**src/rtl/psx_serial_uart_rx_if.sv**
```systemverilog
// rtl/psx_serial_uart_rx_if.sv - serial line in / byte strobe out bundle for the PSX UART receiver
//   rx_pin    : raw serial line (idle high), driven by the board side
//   rx_data   : last received byte
//   rx_strobe : one-cycle pulse, new byte in rx_data
//   rx_idle   : inter-packet idle level
//   frame_err : one-cycle pulse, stop bit sampled low
//   brk       : line-break level
//   master = receiver, slave = line driver / byte consumer
interface psx_serial_uart_rx_if;
    logic       rx_pin;
    logic [7:0] rx_data;
    logic       rx_strobe;
    logic       rx_idle;
    logic       frame_err;
    logic       brk;

    modport master (
        input  rx_pin,
        output rx_data, rx_strobe, rx_idle, frame_err, brk
    );

    modport slave (
        output rx_pin,
        input  rx_data, rx_strobe, rx_idle, frame_err, brk
    );
endinterface

```
**src/rtl/psx_serial_uart_rx.sv**
```systemverilog
// rtl/psx_serial_uart_rx.sv - oversampling 8N1 receiver with idle, framing-error and break reporting
//   FIFO_clk : receiver clock
//   reset    : asynchronous, active-high
//   bus      : psx_serial_uart_rx_if.master (rx_pin in; rx_data, rx_strobe, rx_idle, frame_err, brk out)
//   CLK_DIV    : clock cycles per bit (8..65535)
//   IDLE_BITS  : mark bit-times before rx_idle rises (2..255)
//   BREAK_BITS : space bit-times before brk rises (11..255)
module psx_serial_uart_rx #(
    parameter int CLK_DIV    = 1250,
    parameter int IDLE_BITS  = 20,
    parameter int BREAK_BITS = 12
) (
    input  logic                         FIFO_clk,
    input  logic                         reset,
    psx_serial_uart_rx_if.master         bus
);
    localparam logic [15:0] DIV_LAST = 16'(CLK_DIV - 1);
    localparam logic [15:0] CENTRE   = 16'(CLK_DIV / 2);
    localparam logic [7:0]  IDLE_LIM = 8'(IDLE_BITS);
    localparam logic [7:0]  BRK_LIM  = 8'(BREAK_BITS);

    typedef enum logic [2:0] {
        S_IDLE,
        S_START,
        S_DATA,
        S_STOP,
        S_WAIT_MARK
    } state_t;

    state_t      state, state_nxt;
    logic        sync1, s;
    logic [15:0] bit_cnt;
    logic [2:0]  data_cnt;
    logic [7:0]  shreg;
    logic        vote_a, vote_b;
    logic [15:0] idle_tick, brk_tick;
    logic [7:0]  idle_cnt, brk_cnt;
    logic [7:0]  rx_data_q;
    logic        strobe_q, ferr_q, idle_q, brk_q;

    logic        vote, at_vote, at_end;
    logic        strobe_nxt, ferr_nxt, load_data, shift_en;

    assign bus.rx_data   = rx_data_q;
    assign bus.rx_strobe = strobe_q;
    assign bus.rx_idle   = idle_q;
    assign bus.frame_err = ferr_q;
    assign bus.brk       = brk_q;

    // Samples at centre-1 and centre are held; the third comes live at centre+1.
    assign vote    = (vote_a & vote_b) | (vote_a & s) | (vote_b & s);
    assign at_vote = (bit_cnt == CENTRE + 16'd1);
    assign at_end  = (bit_cnt == DIV_LAST);

    always_ff @(posedge FIFO_clk or posedge reset) begin
        if (reset) begin
            sync1 <= 1'b1;
            s     <= 1'b1;
        end else begin
            sync1 <= bus.rx_pin;
            s     <= sync1;
        end
    end

    always_comb begin
        state_nxt  = state;
        strobe_nxt = 1'b0;
        ferr_nxt   = 1'b0;
        load_data  = 1'b0;
        shift_en   = 1'b0;
        case (state)
            S_IDLE: begin
                if (!s) state_nxt = S_START;
            end
            S_START: begin
                // Vote point always precedes bit end, so reaching bit end means the start bit held.
                if (at_vote && vote) state_nxt = S_IDLE;
                else if (at_end)     state_nxt = S_DATA;
            end
            S_DATA: begin
                shift_en = at_vote;
                if (at_end && data_cnt == 3'd7) state_nxt = S_STOP;
            end
            S_STOP: begin
                // Leave at the stop-bit centre so a back-to-back start edge is not missed.
                if (at_vote) begin
                    if (vote) begin
                        state_nxt  = S_IDLE;
                        load_data  = !brk_q;
                        strobe_nxt = !brk_q;
                    end else begin
                        state_nxt = S_WAIT_MARK;
                        ferr_nxt  = !brk_q;
                    end
                end
            end
            S_WAIT_MARK: begin
                if (s) state_nxt = S_IDLE;
            end
            default: state_nxt = S_IDLE;
        endcase
    end

    always_ff @(posedge FIFO_clk or posedge reset) begin
        if (reset) begin
            state     <= S_IDLE;
            bit_cnt   <= 16'd0;
            data_cnt  <= 3'd0;
            shreg     <= 8'd0;
            vote_a    <= 1'b0;
            vote_b    <= 1'b0;
            rx_data_q <= 8'd0;
            strobe_q  <= 1'b0;
            ferr_q    <= 1'b0;
        end else begin
            state    <= state_nxt;
            strobe_q <= strobe_nxt;
            ferr_q   <= ferr_nxt;

            if (state == S_IDLE || state == S_WAIT_MARK || state_nxt == S_IDLE || at_end)
                bit_cnt <= 16'd0;
            else
                bit_cnt <= bit_cnt + 16'd1;

            if (bit_cnt == CENTRE - 16'd1) vote_a <= s;
            if (bit_cnt == CENTRE)         vote_b <= s;

            if (state == S_IDLE)
                data_cnt <= 3'd0;
            else if (state == S_DATA && at_end)
                data_cnt <= data_cnt + 3'd1;

            if (shift_en)  shreg     <= {vote, shreg[7:1]};
            if (load_data) rx_data_q <= shreg;
        end
    end

    // Idle timer: whole bit-times of mark seen while waiting for a start bit.
    always_ff @(posedge FIFO_clk or posedge reset) begin
        if (reset) begin
            idle_tick <= 16'd0;
            idle_cnt  <= 8'd0;
            idle_q    <= 1'b1;
        end else begin
            if (state != S_IDLE || !s) begin
                idle_tick <= 16'd0;
                idle_cnt  <= 8'd0;
            end else if (idle_cnt != IDLE_LIM) begin
                if (idle_tick == DIV_LAST) begin
                    idle_tick <= 16'd0;
                    idle_cnt  <= idle_cnt + 8'd1;
                end else begin
                    idle_tick <= idle_tick + 16'd1;
                end
            end

            if (state == S_IDLE && !s)
                idle_q <= 1'b0;
            else if (idle_cnt == IDLE_LIM)
                idle_q <= 1'b1;
        end
    end

    // Break detector: whole bit-times of continuous space, independent of frame state.
    always_ff @(posedge FIFO_clk or posedge reset) begin
        if (reset) begin
            brk_tick <= 16'd0;
            brk_cnt  <= 8'd0;
            brk_q    <= 1'b0;
        end else if (s) begin
            brk_tick <= 16'd0;
            brk_cnt  <= 8'd0;
            brk_q    <= 1'b0;
        end else begin
            if (brk_cnt != BRK_LIM) begin
                if (brk_tick == DIV_LAST) begin
                    brk_tick <= 16'd0;
                    brk_cnt  <= brk_cnt + 8'd1;
                end else begin
                    brk_tick <= brk_tick + 16'd1;
                end
            end
            if (brk_cnt == BRK_LIM) brk_q <= 1'b1;
        end
    end
endmodule

```
**src/flat_wrapper.sv**
```systemverilog
// flat-port wrapper written by rule: the top's interface ports become plain ports
module psx_serial_uart_rx_flat 
#(
    parameter int CLK_DIV    = 1250,
    parameter int IDLE_BITS  = 20,
    parameter int BREAK_BITS = 12
)
  (FIFO_clk, reset, bus_rx_pin, bus_rx_data, bus_rx_strobe, bus_rx_idle, bus_frame_err, bus_brk);
  psx_serial_uart_rx_if bus_i ();
  input  logic FIFO_clk;
  input  logic reset;
  input wire logic [$bits(bus_i.rx_pin)-1:0] bus_rx_pin;
  output wire logic [$bits(bus_i.rx_data)-1:0] bus_rx_data;
  output wire logic [$bits(bus_i.rx_strobe)-1:0] bus_rx_strobe;
  output wire logic [$bits(bus_i.rx_idle)-1:0] bus_rx_idle;
  output wire logic [$bits(bus_i.frame_err)-1:0] bus_frame_err;
  output wire logic [$bits(bus_i.brk)-1:0] bus_brk;
  assign bus_i.rx_pin = bus_rx_pin;
  assign bus_rx_data = bus_i.rx_data;
  assign bus_rx_strobe = bus_i.rx_strobe;
  assign bus_rx_idle = bus_i.rx_idle;
  assign bus_frame_err = bus_i.frame_err;
  assign bus_brk = bus_i.brk;
  psx_serial_uart_rx #(.CLK_DIV(CLK_DIV), .IDLE_BITS(IDLE_BITS), .BREAK_BITS(BREAK_BITS)) u_core (.FIFO_clk(FIFO_clk), .reset(reset), .bus(bus_i));
endmodule
```
**config.mk**
```make
export PLATFORM = ihp-sg13g2
export DESIGN_NAME = psx_serial_uart_rx_flat
export DESIGN_NICKNAME = d
export VERILOG_FILES = /design/src/rtl/psx_serial_uart_rx_if.sv /design/src/rtl/psx_serial_uart_rx.sv /design/src/flat_wrapper.sv
export SDC_FILE = /design/constraint.sdc
export NUM_CORES = 1
export LEC_CHECK = 0
export BUFFER_PORTS_ARGS = -buffer_cell sg13g2_buf_4
export CAP_MARGIN = 20
export CORE_ASPECT_RATIO = 1.2
export CORE_MARGIN = 20
export CORE_UTILIZATION = 31
export CTS_BUF_LIST = sg13g2_buf_16
export DETAILED_ROUTE_END_ITERATION = 7
export HOLD_SLACK_MARGIN = 0.15
export PLACE_DENSITY_LB_ADDON = 0.25
export SLEW_MARGIN = 0
export SYNTH_ARGS = -nofsm -noshare
export SYNTH_HDL_FRONTEND = slang
export SYNTH_SLANG_ARGS = --single-unit
```
**constraint.sdc**
```tcl
create_clock -name FIFO_clk -period 5.81 [get_ports FIFO_clk]
set_input_delay 1.162 -clock FIFO_clk [delete_from_list [all_inputs] [get_ports FIFO_clk]]
set_output_delay 1.162 -clock FIFO_clk [all_outputs]
set_load 0.005 [all_outputs]
```
==> parameters.txt, run 1 <==
Parameter                              Value

Logic synthesis
  Most used standard cell by instance count after synthesis ... sg13g2_dfrbpq_1
  Cell type contributing the most total cell area after synthesis ... sg13g2_dfrbpq_1
  Post-synthesis sequential area ratio ... 51.2%
  Mapped cell area ... 8990 sq um
  Area fraction of the dominant cell type after synthesis ... 51.2%
  Area contributors post-synth ... sg13g2_dfrbpq_1, sg13g2_nor2_1, sg13g2_xnor2_1, sg13g2_mux2_1, sg13g2_nand2_1
  Unique masters post-synth ... 39
  Synthesized net count ... 516
  Average instance area after synthesis ... 17.5 sq um
  Most frequently used flop master after synthesis ... sg13g2_dfrbpq_1
  Number of instances in the synthesized netlist ... 513
  Most numerous cell types in the synthesized netlist ... sg13g2_dfrbpq_1, sg13g2_nor2_1, sg13g2_nand2_1
  #FFs+latches synth ... 94
  Synth Warn # ... 1

Timing
  Worst slew margin relative to its limit ... 81.3%
  Count of pins over their slew limit ... 0
  Setup_tns ... 0 ps
  Largest clock skew in the final design ... approximately 8.3 ps
  Crit share post-route ... 34.9%
  Least-Margin Pin Slew ... 469 ps
  Timing-limited maximum frequency ... 493 MHz
  Clock period minus worst slack ... ~2000 ps
  Final Hold Viols ... 0
  RSZ-0062 raised after global routing ... no
  Number of max-fanout violations in the final report ... 1
  Final setup violation count ... 0
  Final setup slack of the worst path ... 3780 ps

Clock tree
  Number of instances resized during post-cts repair ... 0
  Insertion delay to the later sink of the worst-skew pair ... ~220 ps
  Worst-case clock buffer depth ... 2
  Clk sink count ... 94
  CTS H-tree lvls ... 4
  CTS tree ... built
  Clk pin slew, worst setup/hold paths ... 20 ps
  Number of buffers created by CTS ... 17
  Post-CTS Hold Buffers ... 0
  Post-CTS setup repair buffer count ... 0
  CTS root buffer ... sg13g2_buf_16

Routing
  1st-pass router iterations ... 4
  Post-route DRC violation count ... 0
  Average detailed-routed wire length per instance ... 24.8 microns
  Via Count ... 3573
  Detailed Route Iter0 Violations ... 202
  Routed vias/inst ... 6.60
  Antenna Violating Nets Remaining ... 0
  Final routed wirelength across all metal layers ... about 13 mm

Worst setup path
  CP required ... 5840 ps
  Maximum single-stage delay on the critical path ... 250 ps
  Ordered cell list for the critical path ... buf_4 -> inv_1 -> buf_1 -> buf_1 -> buf_1
  Most prevalent standard cell on the critical path ... sg13g2_buf_1
  Arr. time, crit path ... 2060 ps
  Start-to-end type of the worst setup path ... in2async
  Nature of the critical path endpoint ... async pin
  Standard cell with the maximum stage delay on the critical path ... sg13g2_buf_1
  Largest fanout on the critical path ... 8
  Category of the worst setup path launch point ... primary input

Global route
  Maximum number of pins on one net before global-route repair ... 17
  Global-route wire length before repair ... approximately 22 mm
  Via count of the first global-routing pass ... ~3700
  Antenna violations before repair ... 0
  Grt ovf ... 0
  Overall track demand over capacity in global routing ... 4.24%

Layout
  Area delta synth->final ... 9.18%
  Filler cells ... 1786
  Number of nets in the final layout ... roughly 540
  Footprint of the multi-input gates ... 3850 sq um
  Inserted Diodes ... 0
  Flip-flop and latch area ... 4600 sq um
  Fraction of layout instances using a drive strength above 1 ... 10.7%

Placement
  Buffers added on ports ... 14
  Placer congestion estimate ... ~0.51
  Dpl ws ... 3510 ps
  Post-DP HPWL ... about 10 mm

Floorplanning
  X dimension of the die ... 195 microns
  Core Region ... roughly 28000 sq um
  Starting Density ... around a third
  Chip height ... 227 microns
  Tapcell count ... 0
  DIE AREA ... 44300 sq um
  Site Rows ... 48
  I/O pins ... 15

Power
  VDD IR-drop max ... 2.01 mV
  Power per standard cell area ... 163 nW/um^2
  Static leakage ... roughly 1200 nW

Run
  Count of maximum capacitance violations ... 0

Run status
  Run status ... finished with violations
  Failing checks ... max-fanout violations

Hold path
  Type of the worst min-delay path ... reg2reg
-- final cells by class --
cell class | instances | share of cell area, %
inverters | 28 | 1.64
flip-flops and latches | 94 | 46.9
clock inverters | 2 | 0.111
multi-input cells | 356 | 39.2
repair buffers | 44 | 4.29
clock buffers | 17 | 7.85
-- worst paths after layout --
check	start	to	slack, ps	cells after the start
max	reset	u_core.idle_tick[11]$_DFFE_PP0P_	3780	5
min	u_core.sync1$_DFF_PP1_	u_core.s$_DFF_PP1_	200	0
max reg2reg	u_core.bit_cnt[14]$_DFF_PP0_	u_core.bit_cnt[15]$_DFF_PP0_	4090	7
min reg2reg	u_core.sync1$_DFF_PP1_	u_core.s$_DFF_PP1_	200	0
max in group FIFO_clk	u_core.bit_cnt[14]$_DFF_PP0_	u_core.bit_cnt[15]$_DFF_PP0_	4090	7
min in group asynchronous	reset	u_core.brk_tick[4]$_DFFE_PP0P_	1280	2
-- report_power, final --
group          internal (mW)  switching, mW  total [mW]
Combinational         0.0257         0.0449      0.0707
Clock                  0.423          0.190       0.614
Sequential             0.896         0.0157       0.912
Total                   1.34          0.250        1.60
-- per-layer routing --
layer	up-vias	wire (microns)	GRT usage, %
Metal1	1901	-	-
Metal5	-	0	0
Metal2	1625	7470	10.8
Metal4	0	161	0
Metal3	47	5790	6.62
-- logic make-up after synthesis --
logic type | synth area share [%]
flip-flops | 51.2
buffers and inverters | 5.99
AND/OR/NAND/NOR | 24.2
AO/OA/AOI/OAI | 7.55
XOR/XNOR | 7.26
multiplexers | 3.83
-- cell usage in the layout (no fill, tap or decap), drive strengths merged, types with 3 or more instances in the layout --
cell type | netlist | routed
dfrbpq | 94 | 94
buf | 35 | 61
nor2 | 55 | 55
nand2 | 42 | 42
a21oi | 32 | 32
inv | 28 | 30
xnor2 | 25 | 25
nand3 | 25 | 25
nor4 | 25 | 25
o21ai | 23 | 23
xor2 | 20 | 20
nand4 | 19 | 19
mux2 | 19 | 19
nor3 | 14 | 14
or3 | 10 | 10
and4 | 9 | 9
and2 | 6 | 6
nand2b | 6 | 6
nor2b | 6 | 6
a221oi | 5 | 5
or4 | 4 | 4
nand3b | 3 | 3
-- worst max-delay path, delay by kind of cell --
family | cells | cell delay [ps]
buffers and inverters | 5 | 890
-- flip-flops by register name, indices dropped and copies added, names as in the netlist --
name and count:
u_core.vote_b 1, u_core.bus.rx_strobe 1, u_core.s 1, u_core.brk_cnt 8, u_core.bus.frame_err 1, u_core.shreg 8, u_core.data_cnt 3, u_core.bus.rx_data 8
u_core.sync1 1, u_core.idle_tick 16, u_core.bus.brk 1, u_core.brk_tick 16, u_core.idle_cnt 8, u_core.vote_a 1, u_core.bit_cnt 16, u_core.state 3
u_core.bus.rx_idle 1
-- per-stage QoR --
step	instances	util [%]	hold WS [ps]	cell area (sq um)	power (mW)
5_1_grt	541	34.9	209	9820	1.64
2_1_floorplan	513	-	184	8990	0.986
6_report	541	34.9	197	9820	1.60
3_5_place_dp	522	32.1	194	9040	0.989
4_1_cts	541	34.9	202	9820	1.61
3_3_place_gp	522	32.1	197	9040	0.989
Note: power is estimated with default switching activity, not from simulation.
==> inputs of run 2 (changes only) <==
==> constraint.sdc (replaced) <==
create_clock -name FIFO_clk -period 2.1 [get_ports FIFO_clk]
set_input_delay 0.42 -clock FIFO_clk [delete_from_list [all_inputs] [get_ports FIFO_clk]]
set_output_delay 0.42 -clock FIFO_clk [all_outputs]
set_load 0.005 [all_outputs]
==> parameters.txt, run 2 (synthesized netlist as in run 1, its figures left out) <==
Parameter                              Value

Worst setup path
  Arr. time, crit path ... 1620 ps (-440 ps)
  Top cell family by delay on the critical path ... simple AND/OR/NAND/NOR gates
  Nature of the critical path endpoint ... flip-flop
  Worst path bufs/invs ... 1 (-4)
  CP required ... 2180 ps (-3660 ps)
  Setup slack of the most critical reg-to-reg path ... 560 ps (-3530 ps)
  Start-to-end type of the worst setup path ... reg2reg
  Category of the worst setup path launch point ... flip-flop
  Standard cell with the maximum stage delay on the critical path ... sg13g2_buf_1
  Maximum single-stage delay on the critical path ... 280 ps (+30 ps)
  Largest fanout on the critical path ... 8 (unchanged)
  Ordered cell list for the critical path ... nor4_2 -> and4_1 -> a21oi_2 -> nor3_2 -> buf_1 -> a21oi_1

Floorplanning
  DIE AREA ... 44300 sq um (unchanged)
  Starting Density ... 32.0% (unchanged)
  X dimension of the die ... 195 microns (unchanged)
  I/O pins ... 15 (unchanged)
  Tapcell count ... 0 (unchanged)
  Chip height ... 227 microns (unchanged)
  Core Region ... 28100 sq um (unchanged)
  Site Rows ... 48 (unchanged)

Timing
  Final Hold Viols ... 0 (unchanged)
  Number of max-fanout violations in the final report ... 1 (unchanged)
  Crit share post-route ... 73.4%
  Setup_tns ... 0 ps (unchanged)
  Count of pins over their slew limit ... 0 (unchanged)
  Final setup violation count ... 0 (unchanged)
  RSZ-0062 raised after global routing ... no
  Clock period minus worst slack ... about 1500 ps
  Largest clock skew in the final design ... 5.54 ps (-2.79 ps)
  Worst slew margin relative to its limit ... 81.0% (-0.27 points)
  Least-Margin Pin Slew ... 476 ps (+6.89 ps)
  Timing-limited maximum frequency ... 649 MHz

Layout
  Number of nets in the final layout ... 549 (+0.92%)
  Fin cells ... 546 (+0.92%)
  Most frequent cells in the layout ... sg13g2_dfrbpq_1, sg13g2_nor2_1, sg13g2_nand2_1
  Final design instance area without fill ... 9860 sq um (+0.39%)
  Final design utilization ... 35.0% (+0.14 points)
  Fraction of layout instances using a drive strength above 1 ... 10.8% (+0.085 points)
  Inserted Diodes ... 0 (unchanged)
  Area delta synth->final ... 9.60%
  Most common cell after layout, fill and taps aside ... sg13g2_dfrbpq_1
  Largest registers ... u_core.bit_cnt (16), u_core.brk_tick (16), u_core.idle_tick (16)

Clock tree
  CTS root buffer ... sg13g2_buf_16
  Post-CTS setup repair buffer count ... 0 (unchanged)
  Post-CTS Hold Buffers ... 0 (unchanged)
  Worst-case clock buffer depth ... 2 (unchanged)
  Clk sink count ... 94 (unchanged)
  Insertion delay to the later sink of the worst-skew pair ... 210 ps (about the same)
  Number of instances resized during post-cts repair ... 0 (unchanged)
  Number of buffers created by CTS ... 17 (unchanged)
  CTS tree ... built
  Clk pin slew, worst setup/hold paths ... 20 ps (about the same)
  CTS H-tree lvls ... 4 (unchanged)

Global route
  Grt ovf ... 0 (unchanged)
  Global-route wire length before repair ... 22.5 mm (+0.16%)
  Via count of the first global-routing pass ... 3710 (+0.081%)
  Maximum number of pins on one net before global-route repair ... 17 (unchanged)
  Antenna violations before repair ... 0 (unchanged)
  Overall track demand over capacity in global routing ... 4.28% (+0.037 points)

Run status
  Failing checks ... max-fanout violations
  Run status ... finished with violations

Routing
  1st-pass router iterations ... 6 (+2)
  Post-route DRC violation count ... 0 (unchanged)
  Metal4 layer wire length in the routed design ... 112 microns (-30%)
  Via Count ... 3589 (+0.45%)
  Routed vias/inst ... 6.57 (-0.47%)
  Average detailed-routed wire length per instance ... 24.4 microns (-1.7%)
  Antenna Violating Nets Remaining ... 0 (unchanged)
  Final routed wirelength across all metal layers ... 13.3 mm (-0.78%)
  Routed wl Metal3 ... 5.77 mm (-0.29%)
  Detailed Route Iter0 Violations ... 154 (-24%)
  Routed Metal2 length ... 7.42 mm (-0.64%)

Hold path
  Type of the worst min-delay path ... reg2reg

Power
  Static leakage ... 1190 nW (-0.31%)
  Power dissipated by switching net loads ... 0.690 mW (+180%)
  Cell internal pwr ... 3.72 mW (+180%)
  Power per standard cell area ... 448 nW/um^2 (+180%)
  VDD IR-drop max ... 9.13 mV (+350%)
  Clk pwr share ... 38.4% (about the same)
  Relative contribution of sequential cells to total power ... 57.1% (about the same)
  Switch share ... 15.6% (-0.061 points)
  Share of power burned in combinational logic ... 4.5% (about the same)
  PnR Total Power ... 4.41 mW (+180%)

Placement
  Post-DP HPWL ... 9.85 mm (-2.0%)
  Buffers added on ports ... 14 (unchanged)
  Placer congestion estimate ... 0.511 (+0.16%)
  Placement-stage cell area ... 9070 sq um (+0.42%)
  Inst Count DP ... 527 (+0.96%)

Run
  Count of maximum capacitance violations ... 0 (unchanged)
## run 2: final cells by class
type | instances | area, sq um
clock buffers | 17 | 771
clock inverters | 2 | 10.9
fillers | 1787 | 18300
inverters | 28 | 163
multi-input cells | 356 | 3850
flip-flops and latches | 94 | 4600
repair buffers | 49 | 457
## run 2: worst register-to-register path, stage by stage (launching register included)
cell	delay [ps]
sg13g2_dfrbpq_1	220
sg13g2_nor4_2	200
sg13g2_and4_1	270
sg13g2_a21oi_2	100
sg13g2_nor3_2	240
sg13g2_buf_1	280
sg13g2_a21oi_1	110
## run 2: power by group through the flow
stage / sequential (mW) / combinational [mW] / clock (mW)
floorplan: 2.51 / 0.208 / 0
global placement: 2.54 / 0.196 / 0
detailed placement: 2.54 / 0.198 / 0
CTS: 2.52 / 0.199 / 1.73
global route: 2.52 / 0.220 / 1.79
finish: 2.52 / 0.197 / 1.69
## run 2: per-layer routing
metal / vias to the layer above / track usage [%] / share of wire [%]
Metal5: - / 0 / 0.075
Metal4: 2 / 0 / 0.84
Metal3: 41 / 6.59 / 43
Metal2: 1635 / 11.0 / 56
Metal1: 1911 / - / -
## run 2: worst paths after layout
check	end	startpoint	cells after the start
max in group asynchronous	u_core.bus.rx_data[2]$_DFFE_PP0P_	reset	4
hold / removal	u_core.s$_DFF_PP1_	u_core.sync1$_DFF_PP1_	0
min in group asynchronous	u_core.brk_tick[7]$_DFFE_PP0P_	reset	2
setup / recovery	u_core.bit_cnt[15]$_DFF_PP0_	u_core.bit_cnt[14]$_DFF_PP0_	6
hold reg to reg	u_core.s$_DFF_PP1_	u_core.sync1$_DFF_PP1_	0
setup reg to reg	u_core.bit_cnt[15]$_DFF_PP0_	u_core.bit_cnt[14]$_DFF_PP0_	6
## run 2: metrics by stage
| stage | setup slack (ps) | hold WS [ps] |
|---|---|---|
| 6_report | 560 | 196 |
| 5_1_grt | 426 | 203 |
| 4_1_cts | 555 | 191 |
| 3_5_place_dp | 562 | 190 |
| 3_3_place_gp | 609 | 186 |
| 2_1_floorplan | 651 | 184 |
